--- src/rtl/fpu_sequencer_pkg.sv ---
// fpu_sequencer_pkg
//   Shared definitions for the FPU sequencer slice:
//   - fpu_op_e     : operation encoding carried on reqN_op / fpu_control
//   - seq_state_e  : sequencer FSM state encoding
//   - DEF_LAT_*    : default accept-to-capture latencies (valid range 1..15)
package fpu_sequencer_pkg;

  typedef enum logic [1:0] {
    FPU_ADDSUB = 2'b00,
    FPU_MUL    = 2'b01,
    FPU_DIV    = 2'b10,
    FPU_SQRT   = 2'b11
  } fpu_op_e;

  typedef enum logic [1:0] {
    ST_IDLE = 2'b00,
    ST_BUSY = 2'b01,
    ST_RESP = 2'b10
  } seq_state_e;

  localparam int unsigned DEF_LAT_ADDSUB = 1;
  localparam int unsigned DEF_LAT_MUL    = 2;
  localparam int unsigned DEF_LAT_DIV    = 6;
  localparam int unsigned DEF_LAT_SQRT   = 8;

endpackage

--- src/rtl/fpu_sequencer_rr_arbiter2.sv ---
// rr_arbiter2
//   Two-requester round-robin arbiter, purely combinational.
//   valid_i      : request present, bit N = requester N
//   last_grant_i : index of the requester granted most recently
//   grant_o      : one-hot grant (all zero when no request)
module rr_arbiter2 (
  input  logic [1:0] valid_i,
  input  logic       last_grant_i,
  output logic [1:0] grant_o
);

  always_comb begin
    grant_o = '0;
    case (valid_i)
      2'b01:   grant_o = 2'b01;
      2'b10:   grant_o = 2'b10;
      // Contention: favour whoever did not win last time.
      2'b11:   grant_o = last_grant_i ? 2'b01 : 2'b10;
      default: grant_o = '0;
    endcase
  end

endmodule

--- src/rtl/fpu_sequencer.sv ---
// fpu_sequencer
//   Arbitrates two requesters onto a shared combinational FPU datapath,
//   keeps one operation in flight, waits a per-op latency, then presents
//   the captured result on a valid/ready response channel.
//   clk, rst_n                   : clock (rising edge), async active-low reset
//   reqN_valid/ready             : request handshake for requester N
//   reqN_op/sel/rs1/rs2          : operation, add/sub select, operands
//   fpu_rs1/rs2/control/sel      : registered drive of the FPU datapath
//   fpu_result                   : FPU datapath result
//   rsp_valid/ready/id/data      : response handshake, winner index, result
//   busy                         : high whenever not IDLE
module fpu_sequencer
  import fpu_sequencer_pkg::*;
#(
  parameter int unsigned LAT_ADDSUB = DEF_LAT_ADDSUB,
  parameter int unsigned LAT_MUL    = DEF_LAT_MUL,
  parameter int unsigned LAT_DIV    = DEF_LAT_DIV,
  parameter int unsigned LAT_SQRT   = DEF_LAT_SQRT
) (
  input  logic        clk,
  input  logic        rst_n,
  input  logic        req0_valid,
  output logic        req0_ready,
  input  logic [1:0]  req0_op,
  input  logic        req0_sel,
  input  logic [31:0] req0_rs1,
  input  logic [31:0] req0_rs2,
  input  logic        req1_valid,
  output logic        req1_ready,
  input  logic [1:0]  req1_op,
  input  logic        req1_sel,
  input  logic [31:0] req1_rs1,
  input  logic [31:0] req1_rs2,
  output logic [31:0] fpu_rs1,
  output logic [31:0] fpu_rs2,
  output logic [1:0]  fpu_control,
  output logic        fpu_sel,
  input  logic [31:0] fpu_result,
  output logic        rsp_valid,
  input  logic        rsp_ready,
  output logic        rsp_id,
  output logic [31:0] rsp_data,
  output logic        busy
);

  seq_state_e  state_q;
  logic [3:0]  cnt_q;
  logic        last_grant_q;
  logic [31:0] fpu_rs1_q, fpu_rs2_q, rsp_data_q;
  logic [1:0]  fpu_control_q;
  logic        fpu_sel_q, rsp_id_q;

  logic [1:0]  grant;
  logic        accept;
  logic        win;
  logic [1:0]  win_op;

  // Counter preload is LAT-1 so that capture lands exactly LAT edges after accept.
  function automatic logic [3:0] lat_m1(input fpu_op_e op);
    case (op)
      FPU_ADDSUB: lat_m1 = 4'(LAT_ADDSUB - 1);
      FPU_MUL:    lat_m1 = 4'(LAT_MUL - 1);
      FPU_DIV:    lat_m1 = 4'(LAT_DIV - 1);
      default:    lat_m1 = 4'(LAT_SQRT - 1);
    endcase
  endfunction

  rr_arbiter2 u_arb (
    .valid_i      ({req1_valid, req0_valid}),
    .last_grant_i (last_grant_q),
    .grant_o      (grant)
  );

  // Ready is gated by rst_n so both stay low throughout reset.
  assign req0_ready = rst_n && (state_q == ST_IDLE) && grant[0];
  assign req1_ready = rst_n && (state_q == ST_IDLE) && grant[1];
  assign accept     = req0_ready || req1_ready;
  assign win        = grant[1];
  assign win_op     = win ? req1_op : req0_op;

  always_ff @(posedge clk or negedge rst_n) begin
    if (!rst_n) begin
      state_q       <= ST_IDLE;
      cnt_q         <= '0;
      last_grant_q  <= 1'b1;
      fpu_rs1_q     <= '0;
      fpu_rs2_q     <= '0;
      fpu_control_q <= '0;
      fpu_sel_q     <= 1'b0;
      rsp_data_q    <= '0;
      rsp_id_q      <= 1'b0;
    end else begin
      case (state_q)
        ST_IDLE: begin
          if (accept) begin
            fpu_rs1_q     <= win ? req1_rs1 : req0_rs1;
            fpu_rs2_q     <= win ? req1_rs2 : req0_rs2;
            fpu_control_q <= win_op;
            fpu_sel_q     <= win ? req1_sel : req0_sel;
            rsp_id_q      <= win;
            last_grant_q  <= win;
            cnt_q         <= lat_m1(fpu_op_e'(win_op));
            state_q       <= ST_BUSY;
          end
        end
        ST_BUSY: begin
          if (cnt_q == 4'd0) begin
            rsp_data_q <= fpu_result;
            state_q    <= ST_RESP;
          end else begin
            cnt_q <= cnt_q - 4'd1;
          end
        end
        ST_RESP: begin
          if (rsp_ready) state_q <= ST_IDLE;
        end
        default: state_q <= ST_IDLE;
      endcase
    end
  end

  assign fpu_rs1     = fpu_rs1_q;
  assign fpu_rs2     = fpu_rs2_q;
  assign fpu_control = fpu_control_q;
  assign fpu_sel     = fpu_sel_q;
  assign rsp_data    = rsp_data_q;
  assign rsp_id      = rsp_id_q;
  assign rsp_valid   = (state_q == ST_RESP);
  assign busy        = (state_q != ST_IDLE);

endmodule
--- config.mk ---
export PLATFORM = asap7
export DESIGN_NAME = fpu_sequencer
export DESIGN_NICKNAME = d
export VERILOG_FILES = /design/src/rtl/fpu_sequencer_pkg.sv /design/src/rtl/fpu_sequencer_rr_arbiter2.sv /design/src/rtl/fpu_sequencer.sv
export SDC_FILE = /design/constraint.sdc
export NUM_CORES = 1
export LEC_CHECK = 0
export ABC_AREA = 1
export BUFFER_PORTS_ARGS = -buffer_cell BUFx2_ASAP7_75t_R
export CAP_MARGIN = 20
export CORE_MARGIN = 3
export CORE_UTILIZATION = 50
export CORNER = WC
export CTS_CLUSTER_SIZE = 24
export DETAILED_ROUTE_END_ITERATION = 12
export GPL_ROUTABILITY_DRIVEN = 0
export HOLD_SLACK_MARGIN = 2.0
export PLACE_DENSITY = 0.83
export REMOVE_ABC_BUFFERS = 1
export SKIP_LAST_GASP = 1
export SYNTH_ARGS = -nofsm -noshare
export SYNTH_HDL_FRONTEND = slang
export SYNTH_HIERARCHICAL = 1
export SYNTH_MINIMUM_KEEP_SIZE = 0
export SYNTH_SLANG_ARGS = --single-unit
--- constraint.sdc ---
# times in ps, capacitances in fF
create_clock -name clk -period 430 [get_ports clk]
set_input_delay 43 -clock clk [delete_from_list [all_inputs] [get_ports clk]]
set_output_delay 43 -clock clk [all_outputs]
set_load 1 [all_outputs]
* After elaboration in Yosys (flattened, before gate mapping)
Index checks and enable logic that the tools add are counted.
Storage, ports and cells: word-level logic and storage cells 48, bits of input ports 171, register bits 107, output and inout bits 104
Cells by class: equal/unequal tests 11, add/subtract/negate cells 1, multiplexer cells 14, reductions and logical operators 13
Operators with widths (number):
- $mux 32 | 2
- $pmux 2 s3 | 2
- $mux 2 | 5
- $pmux 3 s3 | 1
- $eq 2x2->1 const B | 4
- $mux 4 | 2
- $pmux 4 s2 | 1
- $eq 2x1->1 const B | 3
- $ne 2x2->1 const B | 3
- $reduce_and 3->1 | 2
- $logic_not 2->1 | 2
- $logic_not 4->1 | 1
- $reduce_and 2->1 | 2
- $reduce_bool 2->1 | 2
- $sub 4x1->4 const B | 1
- $logic_and 1x1->1 | 3
- $ne 2x1->1 const B | 1
- $logic_or 1x1->1 | 1
- $mux 1 | 1

* Logic depth before layout (Yosys ltp)
Gate-level depths: netlist (run 1).
depth after elaboration 7, gate-level depth with buffers 10, depth with buffers taken out 8

* Modules after synthesis
Netlist (run 1), hierarchy kept.
By module, submodules not included:
- fpu_sequencer | cells an instance 665, times used 1, area an instance 87.101 um^2
- rr_arbiter2 | cells an instance 5, times used 1, area an instance 0.394 um^2

* Worst setup path before layout (run 1)
No wires, ideal clock.
path kind reg2reg, start point register last_grant_q, end point register fpu_rs2_q[21] (netlist: fpu_rs2[21]), buffers on the path 3, stages on the path, launching flop included 8, clock period less this slack 382.9 ps, setup slack 47.1 ps, setup time 34.0 ps, data required time 396.0 ps, arrival 348.9 ps, path through DFFASRHQNx1 > INVx1 > AOI21x1 > BUFx3 > OAI21x1 > BUFx6f > BUFx3 > OA21x2
Between the ends: cells in the longest elaborated chain, start to end 5, elaborated cells on any way between the ends 7
RTL lines:
- from (decl) | line fpu_sequencer.sv:48 | logic last_grant_q;
- from (signal assigned) | line fpu_sequencer.sv:101 | last_grant_q <= win;
- $mux 2 (*) | line fpu_sequencer_rr_arbiter2.sv:18 | 2'b11: grant_o = last_grant_i ? 2'b01 : 2'b10;
- $pmux 2 s3 (*) | line fpu_sequencer_rr_arbiter2.sv:14 | case (valid_i)
- via grant[1] | line fpu_sequencer.sv:53 | logic [1:0] grant;
- $logic_and 1x1->1 | line fpu_sequencer.sv:76 | assign req1_ready = rst_n && (state_q == ST_IDLE) && grant[1];
- $logic_or 1x1->1 | line fpu_sequencer.sv:77 | assign accept = req0_ready || req1_ready;
- $reduce_and 2->1 (no source line)
- to (signal assigned) | line fpu_sequencer.sv:97 | fpu_rs2_q <= win ? req1_rs2 : req0_rs2;
- to (decl) | line fpu_sequencer.sv:49 | logic [31:0] fpu_rs1_q, fpu_rs2_q, rsp_data_q;
Mark *: on every way through the listed nets, which the timed path passes. The rest lies on a longest branch. A chain may end at the register's enable or synchronous reset.

* Final worst setup path (run 1)
start point register last_grant_q, end point register fpu_rs1_q[27] (netlist: fpu_rs1[27])
Between the ends: cells in the longest elaborated chain, start to end 5, elaborated cells on any way between the ends 7
RTL lines:
- $mux 2 (*) | line fpu_sequencer_rr_arbiter2.sv:18
- $pmux 2 s3 (*) | line fpu_sequencer_rr_arbiter2.sv:14
- via grant[1] | line fpu_sequencer.sv:53
- $logic_and 1x1->1 | line fpu_sequencer.sv:76
- $logic_or 1x1->1 | line fpu_sequencer.sv:77
- $reduce_and 2->1 (no source line)
- to (signal assigned) | line fpu_sequencer.sv:96 | fpu_rs1_q <= win ? req1_rs1 : req0_rs1;
- to (decl) | line fpu_sequencer.sv:49
Marks and branches as above.

==> results.txt, run 1 <==
worst hold slack -> 20.5 ps
Final Max Tran Viols -> 0
crit start category -> flip-flop
Cell Area, Placed -> 113 µm²
drt pass-1 iters -> 4
die width -> 19.2 µm
Clock Latency Late Sink -> 96 ps
arrival time at the worst endpoint -> 481 ps
Vias/cell -> 6.03
status -> complete, no violations
Initial Util -> 51.2%
crit end category -> flip-flop
pin count of the biggest net entering global routing -> 84
synth top area cells -> DFFASRHQNx1 (46%), NAND2x1 (14%), AO21x1 (10%), OA21x2 (7.6%), AND2x2 (7.0%)
num ports -> 275
YS warnings -> 33
CTS tree -> built
Die H -> 19.2 µm
Slew Limit Headroom -> 26.0%
Worst-Margin Slew -> 237 ps
H-tree levels -> 3
Design Area, Final -> 124 µm²
Max VDD drop -> 4.22 mV
Max Cap Viol -> 0
fraction of registers with async set/reset -> 100%
Die Footprint -> 370 µm²
WS Path Type -> reg -> reg
largest area contributor in the netlist -> DFFASRHQNx1
WL/cell -> 2.23 µm
DRC viols -> 0
Synth Area per Inst -> 0.131 µm²
first-pass GRT wire length -> 4150 µm
Routed Antenna Nets -> 0
Via Count -> 7,696
worst min-delay path class -> in -> async
Clock Sinks -> 107
top cell type's share of synthesized area -> 46.4%
total track usage -> 9.04%
#FFs+latches synth -> 107
Area Growth Syn to Fin -> 42.2%
number of unique standard cell types used by synthesis -> 20
CTS root buffer -> BUFx4
CP required -> 498 ps
Iter 0 DRT Violations -> 179
final setup fails -> 0
row cnt -> 48
CTS Buf Count -> 9
post-DP HPWL -> 2190 µm
clk slew on worst S/H paths -> 44 ps
register area share after synthesis -> 46.4%
ant diodes -> 0
fillers -> 860
Routed WL -> 2840 µm
Final nets -> 1,347
grt ovf -> 0
P per Cell Area -> 10,600 nW/µm²
share of cells above drive strength 1 -> 49.8%
Fin Clk Skew -> 7.16 ps
Cell Area, Synth -> 87.5 µm²
CTS Buffer Depth -> 2
Port Buffers -> 274
Main synth FF type -> DFFASRHQNx1
vias in the first global route -> 7,322
Max Clk Rate -> 2430 MHz
fin crit period -> 412 ps
Commonest cells post-synth -> NAND2x1 (140), INVx1 (114), DFFASRHQNx1 (107)
period utilization -> 95.9%
cell with the most instances after synthesis -> NAND2x1
final hold vios -> 0
Leakage -> 1190 nW
RSZ-0062 raised after global routing -> no
Worst Path Max Fanout -> 39
Syn Inst Count -> 670
core area -> 171 µm²
[metal layers]
layer / track usage [%] / share of wire (%) / wire length [µm] / vias up
M7: 0 / 0 / 0 / -
M6: 0 / 0.11 / 3 / 0
M5: 4.54 / 8.2 / 234 / 4
M4: 9.29 / 24 / 687 / 145
M3: 14.9 / 39 / 1110 / 686
M2: 16.7 / 28 / 807 / 3917
M1: - / - / - / 2944
[sequential cells by signal (all words and copies together) (netlist names)]
name and cells:
rsp_data 32, rsp_id 1, fpu_rs2 32, cnt_q 4
fpu_sel 1, state_q 2, last_grant_q 1, fpu_control 2
fpu_rs1 32
[cell usage in the layout, fill, tap and decap left out, drive strengths merged]
cell type    n
AND2        70
AO21       102
AOI21        6
BUF        442
DFFASRHQN  107
INV        117
NAND2      142
NAND3        4
NOR2        10
OA21        65
OAI21        6
TIEHI      107
XNOR2        1
XOR2         1
[through the flow]
step	setup TNS (ps)	cells	setup slack [ps]	util [%]	total power, mW
4_1_cts	0	1272	14.5	72.7	1.32
3_3_place_gp	0	1129	48.0	66.2	1.18
3_5_place_dp	0	1129	41.1	66.2	1.19
5_1_grt	0	1276	4.52	72.9	1.37
2_1_floorplan	-66560	737	-859	-	0.981
6_report	0	1276	17.7	72.9	1.32
[critical path, cell delays in order (launching register included)]
cell and delay (ps):
DFFASRHQNx1 97, INVx2 20, AOI21x1 27, BUFx2 48
BUFx3 79, AND2x2 48, AO21x1 26, OA21x2 31
[path summary, 6_finish.rpt]
path | start | slack (ps) | endpoint | cells after the start
min in group clk | fpu_result[5] | 22 | rsp_data[5] | 5
min reg2reg | cnt_q[3] | 83 | cnt_q[3] | 1
max in group asynchronous | rst_n | 203 | fpu_rs2[17] | 3
max | last_grant_q | 18 | fpu_rs1[27] | 7
min | rst_n | 20 | rsp_data[27] | 2
max reg2reg | last_grant_q | 18 | fpu_rs1[27] | 7
[cells by family (layout without fill, tap and decap cells)]
kind of cell,Yosys count,count (layout),synth area share (%)
AO/OA/AOI/OAI,179,179,19.4
XOR/XNOR,2,2,0.367
buffers and inverters,155,559,10.6
flip-flops,107,107,46.4
other,1,107,0.0500
AND/OR/NAND/NOR,226,226,23.2
[power by group]
part	total, mW	switching, mW	internal, mW	leakage (nW)
clock network	0.121	0.0705	0.0509	27.2
logic	0.708	0.341	0.366	896
registers	0.488	0.0809	0.407	271
[timing repair]
action | 4_1_cts | 5_1_grt
setup endpoints to repair | 1 | 1
setup buffers | 1 | 0
hold endpoints to repair | 94 | 4
pin swaps | 1 | 0
hold buffers | 127 | 4
gates resized for setup | 4 | 1
[layout make-up]
| class | instances | area, µm² | area share, % |
|---|---|---|---|
| timing repair buffer | 428 | 32.0 | 25.7 |
| clock buffer | 14 | 1.55 | 1.24 |
| sequential | 107 | 40.6 | 32.6 |
| clock inverter | 1 | 0.0729 | 0.0586 |
| tie | 107 | 4.68 | 3.76 |
| multi-input combinational | 407 | 37.6 | 30.2 |
| inverter | 116 | 5.15 | 4.14 |
| tap | 96 | 2.80 | 2.25 |
No activity file was read; power rests on OpenSTA's default activity.
==> inputs of run 2 (changes only) <==
--- a/config.mk
+++ b/config.mk
@@ -5,17 +5,16 @@
 export SDC_FILE = /design/constraint.sdc
 export NUM_CORES = 1
 export LEC_CHECK = 0
-export ABC_AREA = 1
 export BUFFER_PORTS_ARGS = -buffer_cell BUFx2_ASAP7_75t_R
 export CAP_MARGIN = 20
 export CORE_MARGIN = 3
-export CORE_UTILIZATION = 50
+export CORE_UTILIZATION = 45
 export CORNER = WC
 export CTS_CLUSTER_SIZE = 24
 export DETAILED_ROUTE_END_ITERATION = 12
 export GPL_ROUTABILITY_DRIVEN = 0
 export HOLD_SLACK_MARGIN = 2.0
-export PLACE_DENSITY = 0.83
+export PLACE_DENSITY = 0.79
 export REMOVE_ABC_BUFFERS = 1
 export SKIP_LAST_GASP = 1
 export SYNTH_ARGS = -nofsm -noshare
==> constraint.sdc (replaced) <==
# times in ps, capacitances in fF
create_clock -name clk -period 355 [get_ports clk]
set_input_delay 35.5 -clock clk [delete_from_list [all_inputs] [get_ports clk]]
set_output_delay 35.5 -clock clk [all_outputs]
set_load 1 [all_outputs]
==> results.txt, run 2 <==
status -> complete, but fails checks
failing checks -> negative setup slack
CTS tree -> built
Die Footprint -> 386 µm²
register area share after synthesis -> 48.5%
Area Growth Syn to Fin -> 59.2%
num ports -> 275
period utilization -> 113%
Placed Cells -> 1,098
H-tree levels -> 3
Commonest cells post-synth -> INVx1 (174), DFFASRHQNx1 (107), NAND2x1 (69)
Routed Antenna Nets -> 0
Worst Path Max Fanout -> 15
post-route insts no fill -> 1,340
CP required -> 418 ps
cell with the most instances after synthesis -> INVx1
Iter 0 DRT Violations -> 256
worst hold start -> req0_valid
Initial Util -> 46.5%
worst r2r dst -> fpu_sel
Worst R2R Path Depth -> 7
Port Buffers -> 274
Cell Area, Synth -> 83.7 µm²
crit end category -> flip-flop
CTS Buffer Depth -> 2
worst min-delay path class -> in -> reg
Routed WL -> 3200 µm
Leakage -> 1430 nW
drt pass-1 iters -> 4
Fin Clk Skew -> 7.63 ps
die width -> 19.6 µm
dpl ws -> -35.8 ps
top cell type's share of synthesized area -> 48.5%
Final Max Tran Viols -> 0
final hold vios -> 0
Synth Area per Inst -> 0.135 µm²
Clock Latency Late Sink -> 97 ps
total power -> 1.56 mW
fraction of registers with async set/reset -> 100%
Final nets -> 1,408
Via Count -> 8,276
CP Launch Point -> last_grant_q
synth top area cells -> DFFASRHQNx1 (48%), AOI21x1 (9.3%), OA211x2 (9.3%), INVx1 (9.1%), NAND2x1 (7.2%)
clk slew on worst S/H paths -> 45 ps
core area -> 180 µm²
grt ovf -> 0
crit start category -> flip-flop
share of cells above drive strength 1 -> 53.7%
CTS root buffer -> BUFx4
Vias/cell -> 6.18
fin crit period -> 401 ps
Max VDD drop -> 3.58 mV
most frequent cells in the layout -> BUFx2 (483), INVx1 (172), DFFASRHQNx1 (107), TIEHIx1 (107)
row cnt -> 49
Seq. cell area -> 40.6 µm²
final setup fails -> 90
YS warnings -> 33
Worst Setup Slack, final -> -45.6 ps
Max Clk Rate -> 2500 MHz
Die H -> 19.6 µm
WS Path Type -> reg -> reg
P per Cell Area -> 11,700 nW/µm²
Slew Limit Headroom -> 34.7%
first-pass GRT wire length -> 4450 µm
#FFs+latches synth -> 107
Main synth FF type -> DFFASRHQNx1
Syn Inst Count -> 620
Max Cap Viol -> 0
RR Startpoint -> last_grant_q
fillers -> 812
leading cell type in the layout, fill and taps excluded -> BUFx2
post-DP HPWL -> 2160 µm
total track usage -> 9.31%
CTS Buf Count -> 9
arrival time at the worst endpoint -> 463 ps
DRC viols -> 0
RSZ-0062 raised after global routing -> yes
Clock Sinks -> 107
largest area contributor in the netlist -> DFFASRHQNx1
Setup crit end -> fpu_sel
WL/cell -> 2.39 µm
R2R Setup Slk -> -46 ps
area of the multi-input gates -> 32.4 µm²
ant diodes -> 0
vias in the first global route -> 7,503
pin count of the biggest net entering global routing -> 69
Worst-Margin Slew -> 209 ps
number of unique standard cell types used by synthesis -> 28
## run 2: cell types whose count changed in the layout (fill, tap and decap cells not counted), moves of 11 or more
| cell | previous run | this run |
|---|---|---|
| AND2x2 | 70 | 4 |
| AO21x1 | 102 | 27 |
| AOI21x1 | 6 | 67 |
| BUFx12f | 0 | 11 |
| BUFx2 | 415 | 483 |
| BUFx3 | 4 | 17 |
| BUFx6f | 9 | 21 |
| INVx1 | 112 | 172 |
| NAND2x1 | 140 | 67 |
| NOR2x2 | 2 | 18 |
| OA211x2 | 0 | 67 |
| OA21x2 | 65 | 5 |
## run 2: critical path: stages, from the launching register on
cell and delay, ps:
DFFASRHQNx1 100, INVx1 27, AOI21x1 25, BUFx6f 36, OA21x2 57, BUFx12f 38
OA211x2 58, AOI21x1 24
## run 2: power breakdown
group | internal [mW] | switching (mW)
sequential | 0.492 | 0.113
clock | 0.0721 | 0.0907
combinational | 0.425 | 0.367
## run 2: layer usage
layer / vias to the layer above / wire length (µm) / GRT usage (%)
M1: 3043 / - / -
M2: 4269 / 915 / 17.8
M3: 823 / 1330 / 15.9
M4: 139 / 700 / 8.03
M5: 2 / 253 / 4.70
M6: 0 / 0 / 0
M7: - / 0 / 0
## run 2: per-stage QoR
stage / area [µm²] / setup TNS, ps / util (%) / hold WS (ps)
floorplan: 83.6 / -28577 / - / -7.34
global placement: 110 / -1674 / 61.4 / 71.9
detailed placement: 110 / -1832 / 61.4 / 72.5
CTS: 128 / -3160 / 71.3 / 3.57
global route: 133 / -3622 / 74.1 / 4.22
finish: 133 / -2564 / 74.1 / 7.25
## run 2: area by class of cell
type | count | area share (%)
timing repair buffer | 535 | 32.3
multi-input combinational | 300 | 24.3
timing repair inverter | 1 | 0.0766
clock buffer | 14 | 1.29
clock inverter | 2 | 0.142
sequential | 107 | 30.4
tie | 107 | 3.51
tap | 98 | 2.14
inverter | 176 | 5.89
## run 2: kinds of logic after synthesis
family	count (synthesis)	share of synthesized area (%)
flops	107	48.5
buf+inv	214	14.9
simple gates	117	12.4
compound gates	181	24.2
other cells	1	0.0522
## run 2: repair_timing
action,in CTS,in global routing
resized for setup,24,66
pin swaps,4,9
setup buffers,6,10
endpoints found under the setup margin,74,108
gates cloned,6,8
hold buffers,196,1
endpoints found under the hold margin,98,1
## run 2: worst min path at each step
stage,cells past startpoint,end
global placement,2,rsp_data[20]
floorplan,0,last_grant_q
finish,5,rsp_id
CTS,2,fpu_rs1[20]
detailed placement,2,rsp_data[24]
global route,5,rsp_id
==> inputs of run 3 (changes only) <==
--- a/config.mk
+++ b/config.mk
@@ -14,6 +14,7 @@
 export DETAILED_ROUTE_END_ITERATION = 12
 export GPL_ROUTABILITY_DRIVEN = 0
 export HOLD_SLACK_MARGIN = 2.0
+export MAX_ROUTING_LAYER = M5
 export PLACE_DENSITY = 0.79
 export REMOVE_ABC_BUFFERS = 1
 export SKIP_LAST_GASP = 1
==> results.txt, run 3 (synthesis gave the netlist of run 2 again) <==
crit path cell chain -> INVx1 -> AOI21x1 -> BUFx3 -> OA21x2 -> BUFx6f -> OA211x2 -> AOI21x1
first-pass GRT wire length -> 4420 µm
Initial Util -> 46.5%
CTS tree -> built
critical path's slowest cell -> DFFASRHQNx1
clk slew on worst S/H paths -> 44 ps
total power -> 1.46 mW
failing checks -> negative setup slack
post-DP HPWL -> 2160 µm
Worst path most repeated cell -> AOI21x1
Clock Sinks -> 107
delay-heaviest family, CP -> compound AO/OA/AOI/OAI gates
Via Count -> 7,874
status -> complete, but fails checks
core area -> 180 µm²
Area Growth Syn to Fin -> 53.1%
Worst Setup Slack, final -> -46.0 ps
RSZ-0062 raised after global routing -> yes
num ports -> 275
CP required -> 420 ps
final hold vios -> 0
Leakage -> 1290 nW
Worst Path Max Fanout -> 29
period utilization -> 113%
pin count of the biggest net entering global routing -> 69
Die Footprint -> 386 µm²
fin util -> 71.2%
grt ovf -> 0
fin crit period -> 401 ps
die width -> 19.6 µm
WS Path Type -> reg -> reg
P per Cell Area -> 11,400 nW/µm²
CTS Buffer Depth -> 2
Max Cap Viol -> 0
drt pass-1 iters -> 4
CP peak stage delay -> 99 ps
most frequent cells in the layout -> BUFx2 (485), INVx1 (172), DFFASRHQNx1 (107), TIEHIx1 (107)
Max VDD drop -> 3.76 mV
arrival time at the worst endpoint -> 466 ps
worst min-delay path class -> in -> reg
Final Max Tran Viols -> 0
Vias/cell -> 5.98
Slew Limit Headroom -> 27.8%
CTS Buf Count -> 9
crit start category -> flip-flop
share of cells above drive strength 1 -> 51.4%
Port Buffers -> 274
leading cell type in the layout, fill and taps excluded -> BUFx2
DRC viols -> 0
total track usage -> 11.9%
CTS root buffer -> BUFx4
row cnt -> 49
dpl ws -> -39.0 ps
Clock Latency Late Sink -> 96 ps
final setup fails -> 72
WL/cell -> 2.27 µm
ant diodes -> 0
H-tree levels -> 3
Iter 0 DRT Violations -> 170
WP buf/inv -> 3
Routed WL -> 3000 µm
Final nets -> 1,387
Routed Antenna Nets -> 0
Worst-Margin Slew -> 231 ps
Fin Clk Skew -> 7.57 ps
Die H -> 19.6 µm
Max Clk Rate -> 2490 MHz
crit end category -> flip-flop
vias in the first global route -> 7,556
[run 3: cell types whose count changed in the layout (fill, tap and decap cells not counted), moves of 5 or more]
cell     delta
NOR2x1     +18
BUFx3       -5
BUFx6f      -5
BUFx12f     -7
NOR2x2     -18
[run 3: final timing paths]
path	from	to	slack (ps)	depth (start not counted)
max in group asynchronous	rst_n	fpu_rs2[1]	104	4
setup reg to reg	last_grant_q	fpu_rs2[9]	-46	7
hold / removal	rsp_ready	state_q[1]	11	5
hold reg to reg	fpu_rs1[31]	fpu_rs1[31]	82	1
setup / recovery	last_grant_q	fpu_rs2[9]	-46	7
min in group asynchronous	rst_n	fpu_rs1[14]	18	3
[run 3: repair_timing]
action                                  4_1_cts  5_1_grt
gates resized for setup                       9       14
hold buffers                                196        1
endpoints found under the hold margin        98        9
endpoints found under the setup margin       74      106
pin swaps                                     3        3
setup buffers                                 4        6
[run 3: layer usage]
layer | track usage, % | wire length [µm] | up-vias
M1 | - | - | 2995
M2 | 18.2 | 971 | 4079
M3 | 16.7 | 1280 | 676
M4 | 6.81 | 568 | 124
M5 | 3.51 | 179 | 0
M6 | - | 0 | 0
M7 | - | 0 | -
[run 3: report_power, final]
part           leakage [nW]  switching (mW)  total [mW]  internal, mW
Combinational           989           0.346       0.726         0.379
Clock                  22.5          0.0853       0.135        0.0497
Sequential              277           0.103       0.596         0.493
[run 3: tightest hold or removal path: stages]
cell and delay [ps]:
BUFx2 19, BUFx2 22, BUFx2 23, INVx1 9
AO21x1 29
[run 3: cell type report]
type	count	area (µm²)
flip-flops and latches	107	40.6
well taps	98	2.86
fillers	868	51.9
clock buffers	12	1.24
tie cells	107	4.68
clock inverters	2	0.160
repair buffers	517	39.9
inverters	176	7.81
multi-input cells	298	31.0
[run 3: per-stage QoR]
stage	area, µm²	hold WS, ps	TNS, ps	std cells
after floorplan	83.6	-7.34	-28577	688
after global placement	110	71.9	-1589	1097
after CTS	127	5.12	-2471	1310
final	128	11.3	-2472	1317
after global routing	128	7.06	-3452	1317
after detailed placement	110	72.3	-1930	1097
